==> config.mk <==
export PLATFORM = asap7
export DESIGN_NAME = instr_fetch_flat
export DESIGN_NICKNAME = d
export VERILOG_FILES = /design/src/rtl/instr_fetch_pkg.sv /design/src/rtl/instr_fetch_if.sv /design/src/rtl/instr_fetch_prog_ram.sv /design/src/rtl/instr_fetch.sv /design/src/flat_wrapper.sv
export SDC_FILE = /design/constraint.sdc
export NUM_CORES = 1
export LEC_CHECK = 0
export ABC_AREA = 1
export ABC_CLOCK_PERIOD_IN_PS = 720
export BUFFER_PORTS_ARGS = -buffer_cell BUFx2_ASAP7_75t_R
export CAP_MARGIN = 20
export CELL_PAD_IN_SITES_DETAIL_PLACEMENT = 1
export CELL_PAD_IN_SITES_GLOBAL_PLACEMENT = 2
export CORE_UTILIZATION = 46
export CORNER = BC
export CTS_BUF_LIST = BUFx8_ASAP7_75t_R
export DETAILED_ROUTE_END_ITERATION = 10
export PLACE_DENSITY = 0.95
export SLEW_MARGIN = 20
export SYNTH_ARGS = -nofsm -noshare
export SYNTH_HDL_FRONTEND = slang
export SYNTH_SLANG_ARGS = --single-unit
==> constraint.sdc <==
# times in ps, capacitances in fF
create_clock -name clk -period 720 [get_ports clk]
set_clock_uncertainty 10 [all_clocks]
set_input_delay 108 -clock clk [delete_from_list [all_inputs] [get_ports clk]]
set_output_delay 108 -clock clk [all_outputs]
set_load 1 [all_outputs]
==> src/rtl/instr_fetch_pkg.sv <==
// Shared constants, state encoding and decode helper for the instruction fetch sequencer.
package instr_fetch_pkg;

    localparam int PROG_DEPTH   = 32;
    localparam int ADDR_W       = $clog2(PROG_DEPTH);
    localparam int DATA_W       = 16;
    localparam int EXEC_TIMEOUT = 8;
    localparam int TMR_W        = $clog2(EXEC_TIMEOUT);

    localparam logic [DATA_W-1:0] HALT_WORD = 16'hFFFF;
    localparam logic [2:0]        OP_MVI    = 3'b001;

    typedef enum logic [2:0] {
        IDLE   = 3'd0,
        FETCH  = 3'd1,
        DECODE = 3'd2,
        IMM    = 3'd3,
        EXEC   = 3'd4,
        HALT   = 3'd5
    } state_t;

    // mvi carries a trailing immediate word
    function automatic logic is_mvi(input logic [DATA_W-1:0] word);
        return word[8:6] == OP_MVI;
    endfunction

endpackage

==> src/rtl/instr_fetch_if.sv <==
// Program-load and core-side signals of the fetch sequencer, bundled for port hookup.
interface instr_fetch_if;
    import instr_fetch_pkg::*;

    logic              ld_valid;
    logic [ADDR_W-1:0] ld_addr;
    logic [DATA_W-1:0] ld_data;
    logic              ld_ready;
    logic              start;
    logic              done;
    logic              run;
    logic [DATA_W-1:0] din;
    logic [ADDR_W-1:0] pc;
    logic              halted;
    logic              err;

    modport master (
        output ld_valid, ld_addr, ld_data, start, done,
        input  ld_ready, run, din, pc, halted, err
    );

    modport slave (
        input  ld_valid, ld_addr, ld_data, start, done,
        output ld_ready, run, din, pc, halted, err
    );

endinterface

==> src/rtl/instr_fetch_prog_ram.sv <==
// Program store: 32x16 RAM with one write port and one registered read port.
// Contents are never reset so a program survives a core reset.
module prog_ram
    import instr_fetch_pkg::*;
(
    input  logic              clk,
    input  logic              i_wr_en,
    input  logic [ADDR_W-1:0] i_wr_addr,
    input  logic [DATA_W-1:0] i_wr_data,
    input  logic [ADDR_W-1:0] i_rd_addr,
    output logic [DATA_W-1:0] o_rd_data
);

    logic [DATA_W-1:0] r_mem [PROG_DEPTH];
    logic [DATA_W-1:0] r_rd_data;

    always_ff @(posedge clk) begin
        if (i_wr_en) begin
            r_mem[i_wr_addr] <= i_wr_data;
        end
        r_rd_data <= r_mem[i_rd_addr];
    end

    assign o_rd_data = r_rd_data;

endmodule

==> src/rtl/instr_fetch.sv <==
// Instruction fetch sequencer: loads a program, then feeds instructions and
// immediates to the core one at a time, with a watchdog on each execution.
//
//   state  | meaning
//   IDLE   | after reset; program load allowed, waiting for start
//   FETCH  | read of mem[pc] issued
//   DECODE | instruction word on RAM output; read of mem[pc+1] issued
//   IMM    | immediate word on RAM output (mvi only)
//   EXEC   | run high, waiting for core done or watchdog expiry
//   HALT   | halt word or timeout seen; program load allowed, waiting for start
module instr_fetch
    import instr_fetch_pkg::*;
(
    input  logic         clk,
    input  logic         resetn,
    instr_fetch_if.slave bus
);

    state_t            r_state;
    logic [ADDR_W-1:0] r_pc;
    logic [DATA_W-1:0] r_ir;
    logic [DATA_W-1:0] r_imm;
    logic              r_mvi;
    logic [TMR_W-1:0]  r_cnt;
    logic              r_run;
    logic [DATA_W-1:0] r_din;
    logic              r_halted;
    logic              r_err;
    logic              r_ld_ready;

    logic              w_wr_en;
    logic [ADDR_W-1:0] w_pc_inc1;
    logic [ADDR_W-1:0] w_rd_addr;
    logic [DATA_W-1:0] w_rd_data;

    assign w_wr_en   = bus.ld_valid & r_ld_ready;
    assign w_pc_inc1 = r_pc + ADDR_W'(1);
    // DECODE prefetches the word after the instruction so IMM has it without a stall
    assign w_rd_addr = (r_state == DECODE) ? w_pc_inc1 : r_pc;

    prog_ram u_prog_ram (
        .clk       (clk),
        .i_wr_en   (w_wr_en),
        .i_wr_addr (bus.ld_addr),
        .i_wr_data (bus.ld_data),
        .i_rd_addr (w_rd_addr),
        .o_rd_data (w_rd_data)
    );

    always_ff @(posedge clk) begin
        if (!resetn) begin
            r_state    <= IDLE;
            r_pc       <= '0;
            r_ir       <= '0;
            r_imm      <= '0;
            r_mvi      <= 1'b0;
            r_cnt      <= '0;
            r_run      <= 1'b0;
            r_din      <= '0;
            r_halted   <= 1'b0;
            r_err      <= 1'b0;
            r_ld_ready <= 1'b1;
        end else begin
            case (r_state)
                IDLE, HALT: begin
                    if (bus.start) begin
                        r_state    <= FETCH;
                        r_pc       <= '0;
                        r_err      <= 1'b0;
                        r_halted   <= 1'b0;
                        r_ld_ready <= 1'b0;
                    end
                end
                FETCH: begin
                    r_state <= DECODE;
                end
                DECODE: begin
                    r_ir  <= w_rd_data;
                    r_mvi <= is_mvi(w_rd_data);
                    if (w_rd_data == HALT_WORD) begin
                        r_state    <= HALT;
                        r_halted   <= 1'b1;
                        r_ld_ready <= 1'b1;
                    end else if (is_mvi(w_rd_data)) begin
                        r_state <= IMM;
                    end else begin
                        r_state <= EXEC;
                        r_run   <= 1'b1;
                        r_din   <= w_rd_data;
                        r_cnt   <= '0;
                    end
                end
                IMM: begin
                    r_imm   <= w_rd_data;
                    r_state <= EXEC;
                    r_run   <= 1'b1;
                    r_din   <= r_ir;
                    r_cnt   <= '0;
                end
                EXEC: begin
                    if (bus.done) begin
                        r_pc    <= r_pc + (r_mvi ? ADDR_W'(2) : ADDR_W'(1));
                        r_state <= FETCH;
                        r_run   <= 1'b0;
                        r_din   <= '0;
                    end else if (r_cnt == TMR_W'(EXEC_TIMEOUT - 1)) begin
                        r_err      <= 1'b1;
                        r_state    <= HALT;
                        r_halted   <= 1'b1;
                        r_ld_ready <= 1'b1;
                        r_run      <= 1'b0;
                        r_din      <= '0;
                    end else begin
                        r_cnt <= r_cnt + TMR_W'(1);
                        r_din <= r_mvi ? r_imm : r_ir;
                    end
                end
                default: begin
                    r_state <= IDLE;
                end
            endcase
        end
    end

    assign bus.ld_ready = r_ld_ready;
    assign bus.run      = r_run;
    assign bus.din      = r_din;
    assign bus.pc       = r_pc;
    assign bus.halted   = r_halted;
    assign bus.err      = r_err;

endmodule
==> src/flat_wrapper.sv <==
// flat-port wrapper written by rule: the top's interface ports become plain ports
module instr_fetch_flat import instr_fetch_pkg::*;
  (clk, resetn, bus_ld_valid, bus_ld_addr, bus_ld_data, bus_start, bus_done, bus_ld_ready, bus_run, bus_din, bus_pc, bus_halted, bus_err);
  instr_fetch_if bus_i ();
  input  logic clk;
  input  logic resetn;
  input wire logic [$bits(bus_i.ld_valid)-1:0] bus_ld_valid;
  input wire logic [$bits(bus_i.ld_addr)-1:0] bus_ld_addr;
  input wire logic [$bits(bus_i.ld_data)-1:0] bus_ld_data;
  input wire logic [$bits(bus_i.start)-1:0] bus_start;
  input wire logic [$bits(bus_i.done)-1:0] bus_done;
  output wire logic [$bits(bus_i.ld_ready)-1:0] bus_ld_ready;
  output wire logic [$bits(bus_i.run)-1:0] bus_run;
  output wire logic [$bits(bus_i.din)-1:0] bus_din;
  output wire logic [$bits(bus_i.pc)-1:0] bus_pc;
  output wire logic [$bits(bus_i.halted)-1:0] bus_halted;
  output wire logic [$bits(bus_i.err)-1:0] bus_err;
  assign bus_i.ld_valid = bus_ld_valid;
  assign bus_i.ld_addr = bus_ld_addr;
  assign bus_i.ld_data = bus_ld_data;
  assign bus_i.start = bus_start;
  assign bus_i.done = bus_done;
  assign bus_ld_ready = bus_i.ld_ready;
  assign bus_run = bus_i.run;
  assign bus_din = bus_i.din;
  assign bus_pc = bus_i.pc;
  assign bus_halted = bus_i.halted;
  assign bus_err = bus_i.err;
  instr_fetch u_core (.clk(clk), .resetn(resetn), .bus(bus_i));
endmodule
Yosys cells after proc, flatten, opt, wreduce, memory -nomap -nowiden
Memories as Yosys holds them, arrays and structs flattened. A register that Yosys moved wholly into a read port is not among the register bits.
Index checks and enable logic that the tools add are counted.
{"block": "word_totals", "register_bits": 64, "mem_bits_rw": 512, "out_inout_bits": 25, "mem_count": 1}
{"block": "classes", "n_addsub": 3, "n_eq_ne": 17, "n_mux": 35, "n_bitwise": 1, "n_reduce_logical": 12}
{"name": "u_core.u_prog_ram.r_mem", "words": 32, "word_bits": 16, "rd": 1, "rd_clocked_by_memory_dff": 1, "write_ports": 1, "line": "instr_fetch_prog_ram.sv:14", "source": "logic [DATA_W-1:0] r_mem [PROG_DEPTH];"}
{"cell": "16-bit two-way mux", "n": 5}
{"cell": "16-bit one-hot mux with 3 select lines", "n": 1}
{"cell": "3-bit two-way mux", "n": 9}
{"cell": "16-bit equality test (second input constant)", "n": 1}
{"cell": "5-bit two-way mux", "n": 3}
{"cell": "3-bit one-hot mux with 5 select lines", "n": 1}
{"cell": "2-bit != test (second input constant)", "n": 7}
{"cell": "1-bit two-way mux", "n": 10}
{"cell": "5-bit one-hot mux with 2 select lines", "n": 1}
{"cell": "5-bit AND reduction", "n": 2}
{"cell": "3-bit equality test (second input constant)", "n": 3}
{"cell": "3-bit one-hot mux with 3 select lines", "n": 1}
{"cell": "4-bit AND reduction", "n": 2}
{"cell": "3-bit by 1-bit equality test with 1-bit output (second input constant)", "n": 2}
{"cell": "3-bit by 2-bit equality test with 1-bit output (second input constant)", "n": 2}
{"cell": "1-bit one-hot mux with 3 select lines", "n": 2}
{"cell": "3-bit AND reduction", "n": 2}
{"cell": "3-bit nonzero test", "n": 2}
{"cell": "5-bit by 1-bit adder with 5-bit output (second input constant)", "n": 1}
{"cell": "5-bit adder", "n": 1}
{"cell": "3-bit by 1-bit adder with 3-bit output (second input constant)", "n": 1}
{"cell": "3-bit logical NOT", "n": 1}
{"cell": "3-bit by 2-bit != test with 1-bit output (second input constant)", "n": 1}
{"cell": "2-bit two-way mux", "n": 1}
{"cell": "6 further kinds", "n": 6}

Longest topological paths before layout
Gate-level depths: netlist of the first run.
{"block": "logic_depth", "word_depth": 4, "depth_mapped": 13}

Cells and area by module
From an unflattened synthesis of the first run, not the netlist that was laid out.
{"block": "hier_totals", "cells_unflattened": 3858, "area_unflattened_um2": 451.441}
{"module": "prog_ram", "instances": 1, "cells_each": 3398, "area_per_inst_um2": 395.235, "seq_area_each_um2": 153.965}
{"module": "instr_fetch", "instances": 1, "cells_each": 460, "area_per_inst_um2": 56.206, "seq_area_each_um2": 18.662}

Worst setup path before layout of the first run
Ideal clock, no wire load.
{"block": "synth_timing", "path_kind": "in2reg", "from": "in bus_ld_valid", "to": "mem u_core.u_prog_ram.r_mem[0][1]", "setup_time_ps": 15.2, "arrival_ps": 236.1, "setup_slack_ps": 458.7, "path_stages": 7, "n_path_buf": 2, "cell_sequence": "AND2x2 AND3x1 BUFx2 NAND2x1 BUFx2 NOR2x1 AO21x1"}
{"block": "synth_via", "elab_chain_cells": 3}
{"element": "start, declared", "line": "flat_wrapper.sv:7", "source": "input wire logic [$bits(bus_i.ld_valid)-1:0] bus_ld_valid;"}
{"element": "1-bit bitwise AND", "line": "instr_fetch.sv:36", "source": "assign w_wr_en = bus.ld_valid & r_ld_ready;"}
{"element": "1-bit two-way mux", "line": "instr_fetch_prog_ram.sv:18", "source": "if (i_wr_en) begin"}
{"element": "1-bit two-way mux (implied by the code)", "line": "instr_fetch_prog_ram.sv:19", "source": "r_mem[i_wr_addr] <= i_wr_data;"}
{"element": "end, declared", "line": "instr_fetch_prog_ram.sv:14"}
No other way between the ends.

Final worst setup path of the first run
{"block": "layout_timing", "from": "reg u_core.r_state[0]", "to": "reg u_core.u_prog_ram.r_rd_data[3], in the netlist u_core.u_prog_ram.o_rd_data[3], read port of u_core.u_prog_ram.r_mem"}
{"block": "layout_via", "elab_chain_cells": 2}
{"element": "start, declared", "line": "instr_fetch.sv:19", "source": "state_t r_state;"}
{"element": "start signal, assigned", "line": "instr_fetch.sv:52", "source": "r_state <= IDLE;"}
{"element": "start signal, assigned", "line": "instr_fetch.sv:67", "source": "r_state <= FETCH;"}
{"element": "start signal, assigned", "line": "instr_fetch.sv:75", "source": "r_state <= DECODE;"}
{"element": "3-bit by 2-bit equality test with 1-bit output", "line": "instr_fetch.sv:39", "source": "assign w_rd_addr = (r_state == DECODE) ? w_pc_inc1 : r_pc;"}
{"element": "5-bit two-way mux", "line": "instr_fetch.sv:39"}
{"element": "end, declared", "line": "instr_fetch_prog_ram.sv:15", "source": "logic [DATA_W-1:0] r_rd_data;"}
No other way between the ends.
A chain may end at the register's enable or synchronous reset.

==> impl_metrics.csv, run 1 <==
group,metric,value,unit
logic_synthesis,syn_area,472,µm²
place,dp_hpwl,6650,µm
worst_setup_path,r2r_start,"u_core.r_state[0]",
logic_synthesis,avgSynthCellArea,0.122,µm²
sta,rsz0062_at_grt,"false",
status,status,"finished, final reports clean",
floorplanning,core,1020,µm²
worst_setup_path,path_cells,"NAND2x2 -> NOR2x2 -> NAND3x2 -> NOR2x1 -> XOR2x2 -> INVx1 -> BUFx3 -> AOI21x1 -> OAI21x1 -> NAND2x1",
detailed_routing,drc,0,
layout,design_area,485,µm²
layout,fill_cells,6772,
place,place_inst,3952,
sta,tns,0,ps
logic_synthesis,synth_top_area_cell,"DFFHQNx1",
clock_network,clockRootBuffer,"BUFx8",
clock_network,cts.clk_slew.worst_paths,11,ps
worst_hold_path,min_from,"u_core.bus.ld_ready",
logic_synthesis,synthTopCellsByArea,"DFFHQNx1 37%, AO21x1 10%, NOR2x1 9.9%",
detailed_routing,viasPerCell,7.78,
layout,layout_common_cells,"633 x INVx1, 592 x DFFHQNx1, 557 x AO21x1",
clock_network,cts_hold_buf,0,
detailed_routing,firstDrtPassIters,4,
sta,hold_viol,0,
worst_setup_path,cp_max_fo,33,
logic_synthesis,synth_comb_area_leader,"compound AO/OA/AOI/OAI gates",
grt,overflow,0,
worst_setup_path,critPathRequiredTime,770,ps
detailed_routing,via_count,31831,
sta,drv_slew,0,
worst_setup_path,cpPeakStageDelay,80,ps
run,cap_violations,0,
detailed_routing,dr_wl_m4,963,µm
sta,slew_headroom,21.4,%
logic_synthesis,yosysSeqAreaShare,36.6,%
logic_synthesis,yosys_register_bits,592,
logic_synthesis,ys_types,31,
worst_setup_path,r2r_end,"u_core.u_prog_ram.o_rd_data[3]",
sta,max_slew.worst_pin.slew,252,ps
place,place_congestion,0.586,
detailed_routing,m3_length,5260,µm
detailed_routing,wirelength,10800,µm
worst_setup_path,arrival,513,ps
clock_network,clock_latency,71,ps
detailed_routing,drt-initial-drc-count,614,
clock_network,cts_tree,"done",
layout,drive_gt1_share,8.01,%
detailed_routing,wl_per_cell,2.64,µm
clock_network,cts_resized,0,
grt,grt_pass1_vias,28982,
floorplanning,io_pins,51,
worst_hold_path,worstHoldEndpoint,"u_core.bus.ld_ready",
logic_synthesis,synth-simple-area-share,22.7,%
sta,fin_crit_sh,64.4,%
worst_setup_path,endpoint_kind,"register",
clock_network,cts_made_buffers,72,
pwr,leakage,282,nW
worst_setup_path,reg2reg_slack,256,ps
grt,grt_pass1_wl,16300,µm
floorplanning,start_util,46.3,%
detailed_routing,antenna_left,0,
worst_hold_path,hp-class,"reg2reg",
worst_setup_path,critPathKind,"reg2reg",
clock_network,htreeDepth,3,
logic_synthesis,synthAdderAreaFrac,0,%
place,port_buffers,50,
floorplanning,dieHeight,34.0,µm
layout,layout.cells.non_filler,4092,
pwr,vdd_drop_max,4470,µV
layout,final_common_cell,"INVx1",
floorplanning,die-area,1160,µm²
floorplanning,die_w,34.0,µm
worst_setup_path,r2r_cells,10,
grt,gr-usage-all-layers,11.1,%
logic_synthesis,synth_xor_area_share,0.136,%
clock_network,cts_post_setup_buffers_inserted,0,
layout,area_delta_synth_final,2.89,%
worst_hold_path,worstHoldPathCells,1,
worst_setup_path,critPathLaunchType,"register",
worst_setup_path,critical_path.slowest_cell,"XOR2x2",
detailed_routing,wl_m2,4400,µm
logic_synthesis,synth_warnings,1,
clock_network,cts.sinks,592,
logic_synthesis,synth_top_area_share,36.6,%
floorplanning,rows,118,
sta,hold-worst-slack,25.3,ps
pwr,cellPowerDensity,9950,nW/µm²
layout,fin_nets,3768,
layout,n_antenna_cell,0,
sta,setup_viol_count_final,0,
sta,period_minus_slack,464,ps
place,postPlaceCellArea,464,µm²
logic_synthesis,syn_nets,3905,
grt,grt_max_degree,73,
sta,fmax,2160,MHz
clock_network,cts_buffer_depth,3,
logic_synthesis,syn-instance-count,3879,
logic_synthesis,synth-compound-area-share,29.4,%
## critical path, delay by kind of cell (launching register included)
| family | cells | cell delay (ps) |
|---|---|---|
| compound gates | 2 | 36 |
| xor+xnor | 1 | 80 |
| buf+inv | 2 | 119 |
| flops | 1 | 56 |
| simple gates | 5 | 104 |
## worst max-delay path by stage
stage                       from                             end  slack, ps
2_1_floorplan       bus_ld_valid   u_core.u_prog_ram.r_mem[0][1]        459
3_3_place_gp   u_core.r_state[0]  u_core.u_prog_ram.o_rd_data[5]        269
3_5_place_dp   u_core.r_state[0]  u_core.u_prog_ram.o_rd_data[5]        269
4_1_cts        u_core.r_state[0]  u_core.u_prog_ram.o_rd_data[0]        271
5_1_grt        u_core.r_state[0]  u_core.u_prog_ram.o_rd_data[6]        242
6_report       u_core.r_state[0]  u_core.u_prog_ram.o_rd_data[3]        256
## stage by stage
stage	setup slack, ps	total power [mW]	utilization, %
2_1_floorplan	459	3.56	-
3_3_place_gp	269	3.73	45.6
3_5_place_dp	269	3.75	45.6
4_1_cts	271	4.83	47.4
5_1_grt	242	4.97	47.6
6_report	256	4.83	47.6
## area by class of cell
type	instances	area (µm²)	share of cell area, %
multi-input combinational	2345	246	50.8
tap	296	8.63	1.78
timing repair buffer	113	11.2	2.30
clock inverter	26	1.27	0.261
clock buffer	102	17.8	3.68
inverter	618	27.2	5.61
sequential	592	173	35.6
## cell families (layout without fill, tap and decap cells)
logic type	Yosys count	after routing
flip-flops	592	592
AO/OA/AOI/OAI	1327	1327
AND/OR/NAND/NOR	1014	1014
buffers and inverters	942	859
XOR/XNOR	4	4
## layer usage
metal	part of all wire, %	global-route usage (%)	up-vias
M1	-	-	12115
M2	41	27.5	18117
M3	49	22.8	1444
M4	8.9	2.17	151
M5	1.6	1.67	4
M6	0.028	0	0
M7	0	0	-
## registers in the layout, summed over array words and instances (netlist names), 3 cells and up
register	flops
u_core.r_ir	16
u_core.r_state	3
u_core.bus.din	16
u_core.u_prog_ram.o_rd_data	16
u_core.r_cnt	3
u_core.bus.pc	5
u_core.r_imm	16
u_core.u_prog_ram.r_mem	512
## Yosys cell counts (all sizes together)
cell / count
AND2: 13
AND3: 32
AO21: 557
AO221: 6
AOI21: 350
AOI211: 1
AOI22: 7
AOI221: 4
BUF: 324
DFFHQN: 592
INV: 618
NAND2: 181
NAND3: 244
NOR2: 537
OA21: 47
OA211: 3
OAI21: 352
OR2: 2
OR3: 1
OR4: 4
XOR2: 4
## report_power, final
group / leakage, nW / switching (mW) / internal [mW]
clock: 16.1 / 0.469 / 0.645
combinational: 170 / 1.12 / 0.604
sequential: 95.5 / 0.134 / 1.86
total: 282 / 1.72 / 3.11
(Power assumes the default switching activity.)
==> inputs of run 2 (changes only) <==
--- a/config.mk
+++ b/config.mk
@@ -5,17 +5,17 @@
 export SDC_FILE = /design/constraint.sdc
 export NUM_CORES = 1
 export LEC_CHECK = 0
-export ABC_AREA = 1
-export ABC_CLOCK_PERIOD_IN_PS = 720
+export ABC_AREA = 0
+export ABC_CLOCK_PERIOD_IN_PS = 370
 export BUFFER_PORTS_ARGS = -buffer_cell BUFx2_ASAP7_75t_R
 export CAP_MARGIN = 20
 export CELL_PAD_IN_SITES_DETAIL_PLACEMENT = 1
 export CELL_PAD_IN_SITES_GLOBAL_PLACEMENT = 2
-export CORE_UTILIZATION = 46
+export CORE_UTILIZATION = 39
 export CORNER = BC
 export CTS_BUF_LIST = BUFx8_ASAP7_75t_R
 export DETAILED_ROUTE_END_ITERATION = 10
-export PLACE_DENSITY = 0.95
+export PLACE_DENSITY = 0.88
 export SLEW_MARGIN = 20
 export SYNTH_ARGS = -nofsm -noshare
 export SYNTH_HDL_FRONTEND = slang
==> constraint.sdc (replaced) <==
# times in ps, capacitances in fF
create_clock -name clk -period 370 [get_ports clk]
set_clock_uncertainty 10 [all_clocks]
set_input_delay 55.5 -clock clk [delete_from_list [all_inputs] [get_ports clk]]
set_output_delay 55.5 -clock clk [all_outputs]
set_load 1 [all_outputs]
==> impl_metrics.csv, run 2 <==
group,metric,value,unit
status,status,"finished, final reports clean",
detailed_routing,viasPerCell,8.46,
logic_synthesis,avgSynthCellArea,0.126,µm²
detailed_routing,m3_length,4970,µm
logic_synthesis,ys_top_cells_by_count,"759 x AO21x1, 592 x DFFHQNx1, 454 x NOR2x1, 328 x BUFx2, 239 x OA21x2",
sta,drv_slew,0,
detailed_routing,drt-initial-drc-count,678,
clock_network,cts_buffer_depth,3,
sta,rsz0062_at_grt,"false",
floorplanning,io_pins,51,
detailed_routing,top_layer,"M5",
logic_synthesis,async_flop_share,0,%
sta,tns,0,ps
clock_network,cts_made_buffers,73,
layout,fill_cells,6288,
worst_setup_path,cpPeakStageDelay,54,ps
detailed_routing,wirelength,10400,µm
detailed_routing,antenna_left,0,
worst_setup_path,path_cells,"NOR2x2 -> NAND2x2 -> BUFx6f -> AND3x1 -> OR3x1 -> AO21x1 -> AND5x1 -> AOI21x1",
logic_synthesis,syn-instance-count,3287,
logic_synthesis,synthTopCellsByArea,"DFFHQNx1 42%, AO21x1 16%, NOR2x1 9.6%",
layout,largest_register_ffs,512,
layout,drive_gt1_share,18.2,%
logic_synthesis,ys_types,33,
pwr,vdd_drop_max,6640,µV
floorplanning,start_util,39.2,%
worst_setup_path,cp_max_fo,87,
logic_synthesis,yosysMostFrequentCell,"AO21x1",
sta,max_slew.worst_pin.slew,220,ps
grt,grt_pass1_vias,26434,
worst_setup_path,critPathRequiredTime,423,ps
sta,period_minus_slack,342,ps
detailed_routing,dr_wl_m4,842,µm
worst_setup_path,critical_path.slowest_cell,"DFFHQNx1",
detailed_routing,via_count,29540,
clock_network,cts.sinks,592,
clock_network,cts_hold_buf,0,
layout,fin_nets,3170,
worst_hold_path,hp-class,"in2reg",
layout,area_delta_synth_final,3.08,%
clock_network,cts.clk_slew.worst_paths,11,ps
layout,utilization,40.5,%
floorplanning,core,1050,µm²
pwr,cellPowerDensity,24900,nW/µm²
logic_synthesis,synth_ff_type,"DFFHQNx1",
logic_synthesis,synth_top_area_share,41.8,%
grt,grt_pass1_wl,15300,µm
detailed_routing,wl_m2,4400,µm
layout,final_common_cell,"AO21x1",
sta,setup_viol_count_final,0,
floorplanning,rows,120,
sta,slew_headroom,31.1,%
logic_synthesis,synth_top_area_cell,"DFFHQNx1",
worst_setup_path,endpoint_kind,"register",
clock_network,clockRootBuffer,"BUFx8",
grt,overflow,0,
layout,layout_common_cells,"759 x AO21x1, 592 x DFFHQNx1, 454 x NOR2x1",
sta,hold-worst-slack,17.5,ps
layout,n_antenna_cell,0,
logic_synthesis,syn_area,413,µm²
clock_network,htreeDepth,3,
worst_hold_path,worstHoldPathCells,3,
worst_setup_path,arrival,395,ps
worst_setup_path,r2r_cells,8,
clock_network,cts_post_setup_buffers_inserted,0,
floorplanning,dieHeight,34.5,µm
logic_synthesis,yosysSeqAreaShare,41.8,%
clock_network,cts_tree,"done",
place,dp_slack,51.1,ps
detailed_routing,drc,0,
place,place_congestion,0.573,
layout,largest_register,"u_core.u_prog_ram.r_mem",
run,cap_violations,0,
sta,fmax,2920,MHz
detailed_routing,wl_per_cell,2.99,µm
logic_synthesis,yosys_register_bits,592,
sta,layout_setup_ws,28.0,ps
grt,gr-usage-all-layers,10.2,%
floorplanning,die-area,1190,µm²
floorplanning,die_w,34.5,µm
place,port_buffers,50,
worst_setup_path,critPathKind,"reg2reg",
clock_network,clock_latency,71,ps
place,dp_hpwl,6170,µm
pwr,leakage,268,nW
logic_synthesis,syn_nets,3313,
logic_synthesis,synth_warnings,1,
detailed_routing,firstDrtPassIters,4,
clock_network,cts_resized,0,
grt,grt_max_degree,140,
sta,hold_viol,0,
worst_setup_path,critPathLaunchType,"register",
sta,fin_crit_sh,92.4,%
run 2: area by class of cell:
cell class / instances / area [µm²] / share of cell area, %
sequential: 592 / 173 / 40.6
clock inverter: 33 / 1.66 / 0.391
multi-input combinational: 2279 / 212 / 49.7
clock buffer: 89 / 15.6 / 3.66
inverter: 75 / 3.30 / 0.775
timing repair buffer: 123 / 11.8 / 2.78
tap: 301 / 8.78 / 2.06
run 2: logic make-up after synthesis:
logic type | Yosys count | synth area share, %
xor+xnor | 5 | 0.194
compound gates | 1122 | 26.2
simple gates | 1151 | 24.8
flops | 592 | 41.8
fa+ha+maj | 1 | 0.0318
buf+inv | 416 | 6.92
run 2: routing by layer:
layer	GRT usage [%]	up-vias
M7	0	-
M6	0	0
M5	1.81	0
M4	1.84	156
M3	20.5	1411
M2	25.3	16862
M1	-	11111
run 2: power by group:
part | internal (mW) | total [mW] | switching, mW
Sequential | 4.08 | 4.83 | 0.743
Clock | 1.10 | 2.00 | 0.897
Combinational | 2.20 | 3.74 | 1.54
run 2: through the flow:
step                      power (mW)  cells  cell area, µm²
after floorplan                 8.26   3287             413
after global placement          8.58   3370             408
after detailed placement        8.61   3370             408
after CTS                       10.6   3492             425
after global routing            10.9   3492             425
final                           10.6   3492             425
run 2: worst paths after layout:
check	slack, ps	start	end
min	18	bus_done	u_core.r_cnt[0]
min reg2reg	35	u_core.u_prog_ram.r_mem[1][5]	u_core.u_prog_ram.r_mem[1][5]
max reg2reg	28	u_core.r_state[1]	u_core.u_prog_ram.o_rd_data[10]
max	28	u_core.r_state[1]	u_core.u_prog_ram.o_rd_data[10]
run 2: worst max-delay path: cells and delay by family (launching register included):
family                 cells  cell delay (ps)
AO/OA/AOI/OAI              2               26
AND/OR/NAND/NOR            5              147
flip-flops                 1               54
buffers and inverters      1               25
==> inputs of run 3 (changes only) <==
--- a/config.mk
+++ b/config.mk
@@ -6,16 +6,16 @@
 export NUM_CORES = 1
 export LEC_CHECK = 0
 export ABC_AREA = 0
-export ABC_CLOCK_PERIOD_IN_PS = 370
+export ABC_CLOCK_PERIOD_IN_PS = 340
 export BUFFER_PORTS_ARGS = -buffer_cell BUFx2_ASAP7_75t_R
 export CAP_MARGIN = 20
 export CELL_PAD_IN_SITES_DETAIL_PLACEMENT = 1
 export CELL_PAD_IN_SITES_GLOBAL_PLACEMENT = 2
-export CORE_UTILIZATION = 39
+export CORE_UTILIZATION = 40
 export CORNER = BC
 export CTS_BUF_LIST = BUFx8_ASAP7_75t_R
 export DETAILED_ROUTE_END_ITERATION = 10
-export PLACE_DENSITY = 0.88
+export PLACE_DENSITY = 0.86
 export SLEW_MARGIN = 20
 export SYNTH_ARGS = -nofsm -noshare
 export SYNTH_HDL_FRONTEND = slang
==> constraint.sdc (replaced) <==
# times in ps, capacitances in fF
create_clock -name clk -period 340 [get_ports clk]
set_clock_uncertainty 10 [all_clocks]
set_input_delay 51 -clock clk [delete_from_list [all_inputs] [get_ports clk]]
set_output_delay 51 -clock clk [all_outputs]
set_load 1 [all_outputs]
==> impl_metrics.csv, run 3 (synthesis gave the netlist of run 2 again) <==
group,metric,value,unit
layout,drive_gt1_share,18.8,%
sta,fin_crit_sh,97.6,%
worst_setup_path,endpoint_kind,"register",
worst_setup_path,cp_max_fo,35,
layout,layout_common_cells,"759 x AO21x1, 591 x DFFHQNx1, 454 x NOR2x1",
clock_network,cts_tree,"done",
clock_network,cts.sinks,592,
place,port_buffers,50,
clock_network,cts_made_buffers,72,
sta,max_slew.worst_pin.slew,157,ps
layout,fill_cells,6146,
sta,fmax,3010,MHz
layout,largest_register_ffs,512,
clock_network,cts_post_setup_buffers_inserted,0,
worst_setup_path,cpPeakStageDelay,54,ps
clock_network,clockRootBuffer,"BUFx8",
worst_hold_path,worstHoldEndpoint,"u_core.r_cnt[0]",
worst_setup_path,critical_path.slowest_cell,"DFFHQNx2",
layout,final_common_cell,"AO21x1",
clock_network,cts_buffer_depth,3,
detailed_routing,drc,0,
clock_network,htreeDepth,3,
layout,largest_register,"u_core.u_prog_ram.r_mem",
layout,fin_nets,3180,
sta,setup_viol_count_final,0,
place,place_congestion,0.576,
worst_setup_path,reg2reg_slack,8,ps
worst_setup_path,critPathLaunchType,"register",
worst_setup_path,critPathKind,"reg2reg",
floorplanning,core,1020,µm²
layout,n_antenna_cell,0,
detailed_routing,wl_per_cell,3.14,µm
sta,drv_slew,0,
grt,overflow,0,
worst_setup_path,cp_common_cell,"AND2x4",
run,cap_violations,0,
clock_network,cts_resized,0,
sta,tns,0,ps
worst_setup_path,arrival,378,ps
layout,area_delta_synth_final,3.71,%
detailed_routing,drt-initial-drc-count,626,
worst_setup_path,r2r_start,"u_core.r_state[2]",
sta,hold_viol,0,
clock_network,cts.clk_slew.worst_paths,12,ps
floorplanning,die-area,1160,µm²
clock_network,cts_hold_buf,0,
worst_hold_path,worstHoldPathCells,3,
sta,slew_headroom,51.0,%
floorplanning,dieHeight,34.1,µm
pwr,leakage,273,nW
grt,grt_pass1_vias,27629,
clock_network,clock_latency,72,ps
worst_setup_path,critPathRequiredTime,386,ps
worst_setup_path,r2r_cells,8,
pwr,cellPowerDensity,27200,nW/µm²
detailed_routing,antenna_left,0,
detailed_routing,wirelength,11000,µm
sta,rsz0062_at_grt,"false",
floorplanning,io_pins,51,
sta,hold-worst-slack,10.8,ps
floorplanning,rows,118,
detailed_routing,viasPerCell,8.58,
status,status,"finished, final reports clean",
pwr,vdd_drop_max,7210,µV
sta,period_minus_slack,332,ps
floorplanning,start_util,40.4,%
worst_hold_path,hp-class,"in2reg",
worst_setup_path,path_cells,"AND2x4 -> AND2x4 -> XNOR2x2 -> BUFx6f -> OR3x1 -> AO21x1 -> AND5x1 -> AOI21x1",
worst_setup_path,r2r_end,"u_core.u_prog_ram.o_rd_data[3]",
place,dp_hpwl,6710,µm
grt,grt_max_degree,100,
grt,gr-usage-all-layers,11.0,%
detailed_routing,firstDrtPassIters,4,
floorplanning,die_w,34.1,µm
grt,grt_pass1_wl,16100,µm
pwr,p_total,11.7,mW
worst_hold_path,min_from,"bus_done",
detailed_routing,via_count,30028,
-- run 3: changes by cell type in the layout (fill, tap and decap cells not counted) --
cell	before	now
DFFHQNx1	592	591
BUFx24	1	4
BUFx6f	25	29
BUFx3	47	51
INVx4	2	3
INVx2	4	10
BUFx8	89	90
DFFHQNx2	0	1
INVx1	99	93
INVx6	0	1
-- run 3: cell type report --
type | instances | area [µm²] | share of cell area, %
clock buffer | 90 | 15.7 | 3.68
clock inverter | 35 | 1.94 | 0.453
inverter | 75 | 3.31 | 0.773
multi-input combinational | 2279 | 212 | 49.4
sequential | 592 | 173 | 40.3
tap | 296 | 8.63 | 2.02
timing repair buffer | 134 | 14.1 | 3.29
-- run 3: worst max-delay path by stage --
stage | endpoint | from | cells past startpoint | slack [ps]
floorplan | u_core.bus.din[13] | u_core.r_state[1] | 7 | 87
global placement | u_core.u_prog_ram.o_rd_data[3] | u_core.r_state[2] | 8 | 27
detailed placement | u_core.u_prog_ram.o_rd_data[3] | u_core.r_state[2] | 8 | 28
CTS | u_core.u_prog_ram.o_rd_data[3] | u_core.r_state[2] | 8 | 17
global route | u_core.u_prog_ram.o_rd_data[3] | u_core.r_state[2] | 8 | 3
finish | u_core.u_prog_ram.o_rd_data[3] | u_core.r_state[2] | 8 | 8
-- run 3: stage by stage --
stage                     cells  setup slack (ps)  cell area, µm²  utilization, %
final                      3501              8.21             428            41.9
after detailed placement   3376              27.9             410            40.1
after global routing       3501              3.27             428            41.9
after floorplan            3287              86.7             413               -
after CTS                  3501              17.1             428            41.9
after global placement     3376              27.1             410            40.1
-- run 3: per-layer routing --
metal	vias up	share of wire [%]	track usage, %	wire length (µm)
M4	177	8.6	1.93	940
M5	2	1.9	1.98	209
M6	2	0	0	0
M2	17184	41	26.7	4460
M7	-	0.0091	0	1
M1	11135	-	-	-
M3	1528	49	22.9	5370
-- run 3: power by group --
part	switching, mW	internal (mW)
Clock	1.01	1.22
Combinational	1.73	2.44
Sequential	0.819	4.44
Total	3.55	8.11
-- run 3: critical path: cells and delay by family, from the launching register on --
kind	cells	cell delay (ps)
AND/OR/NAND/NOR	4	118
XOR/XNOR	1	42
flip-flops	1	54
buffers and inverters	1	23
AO/OA/AOI/OAI	2	29
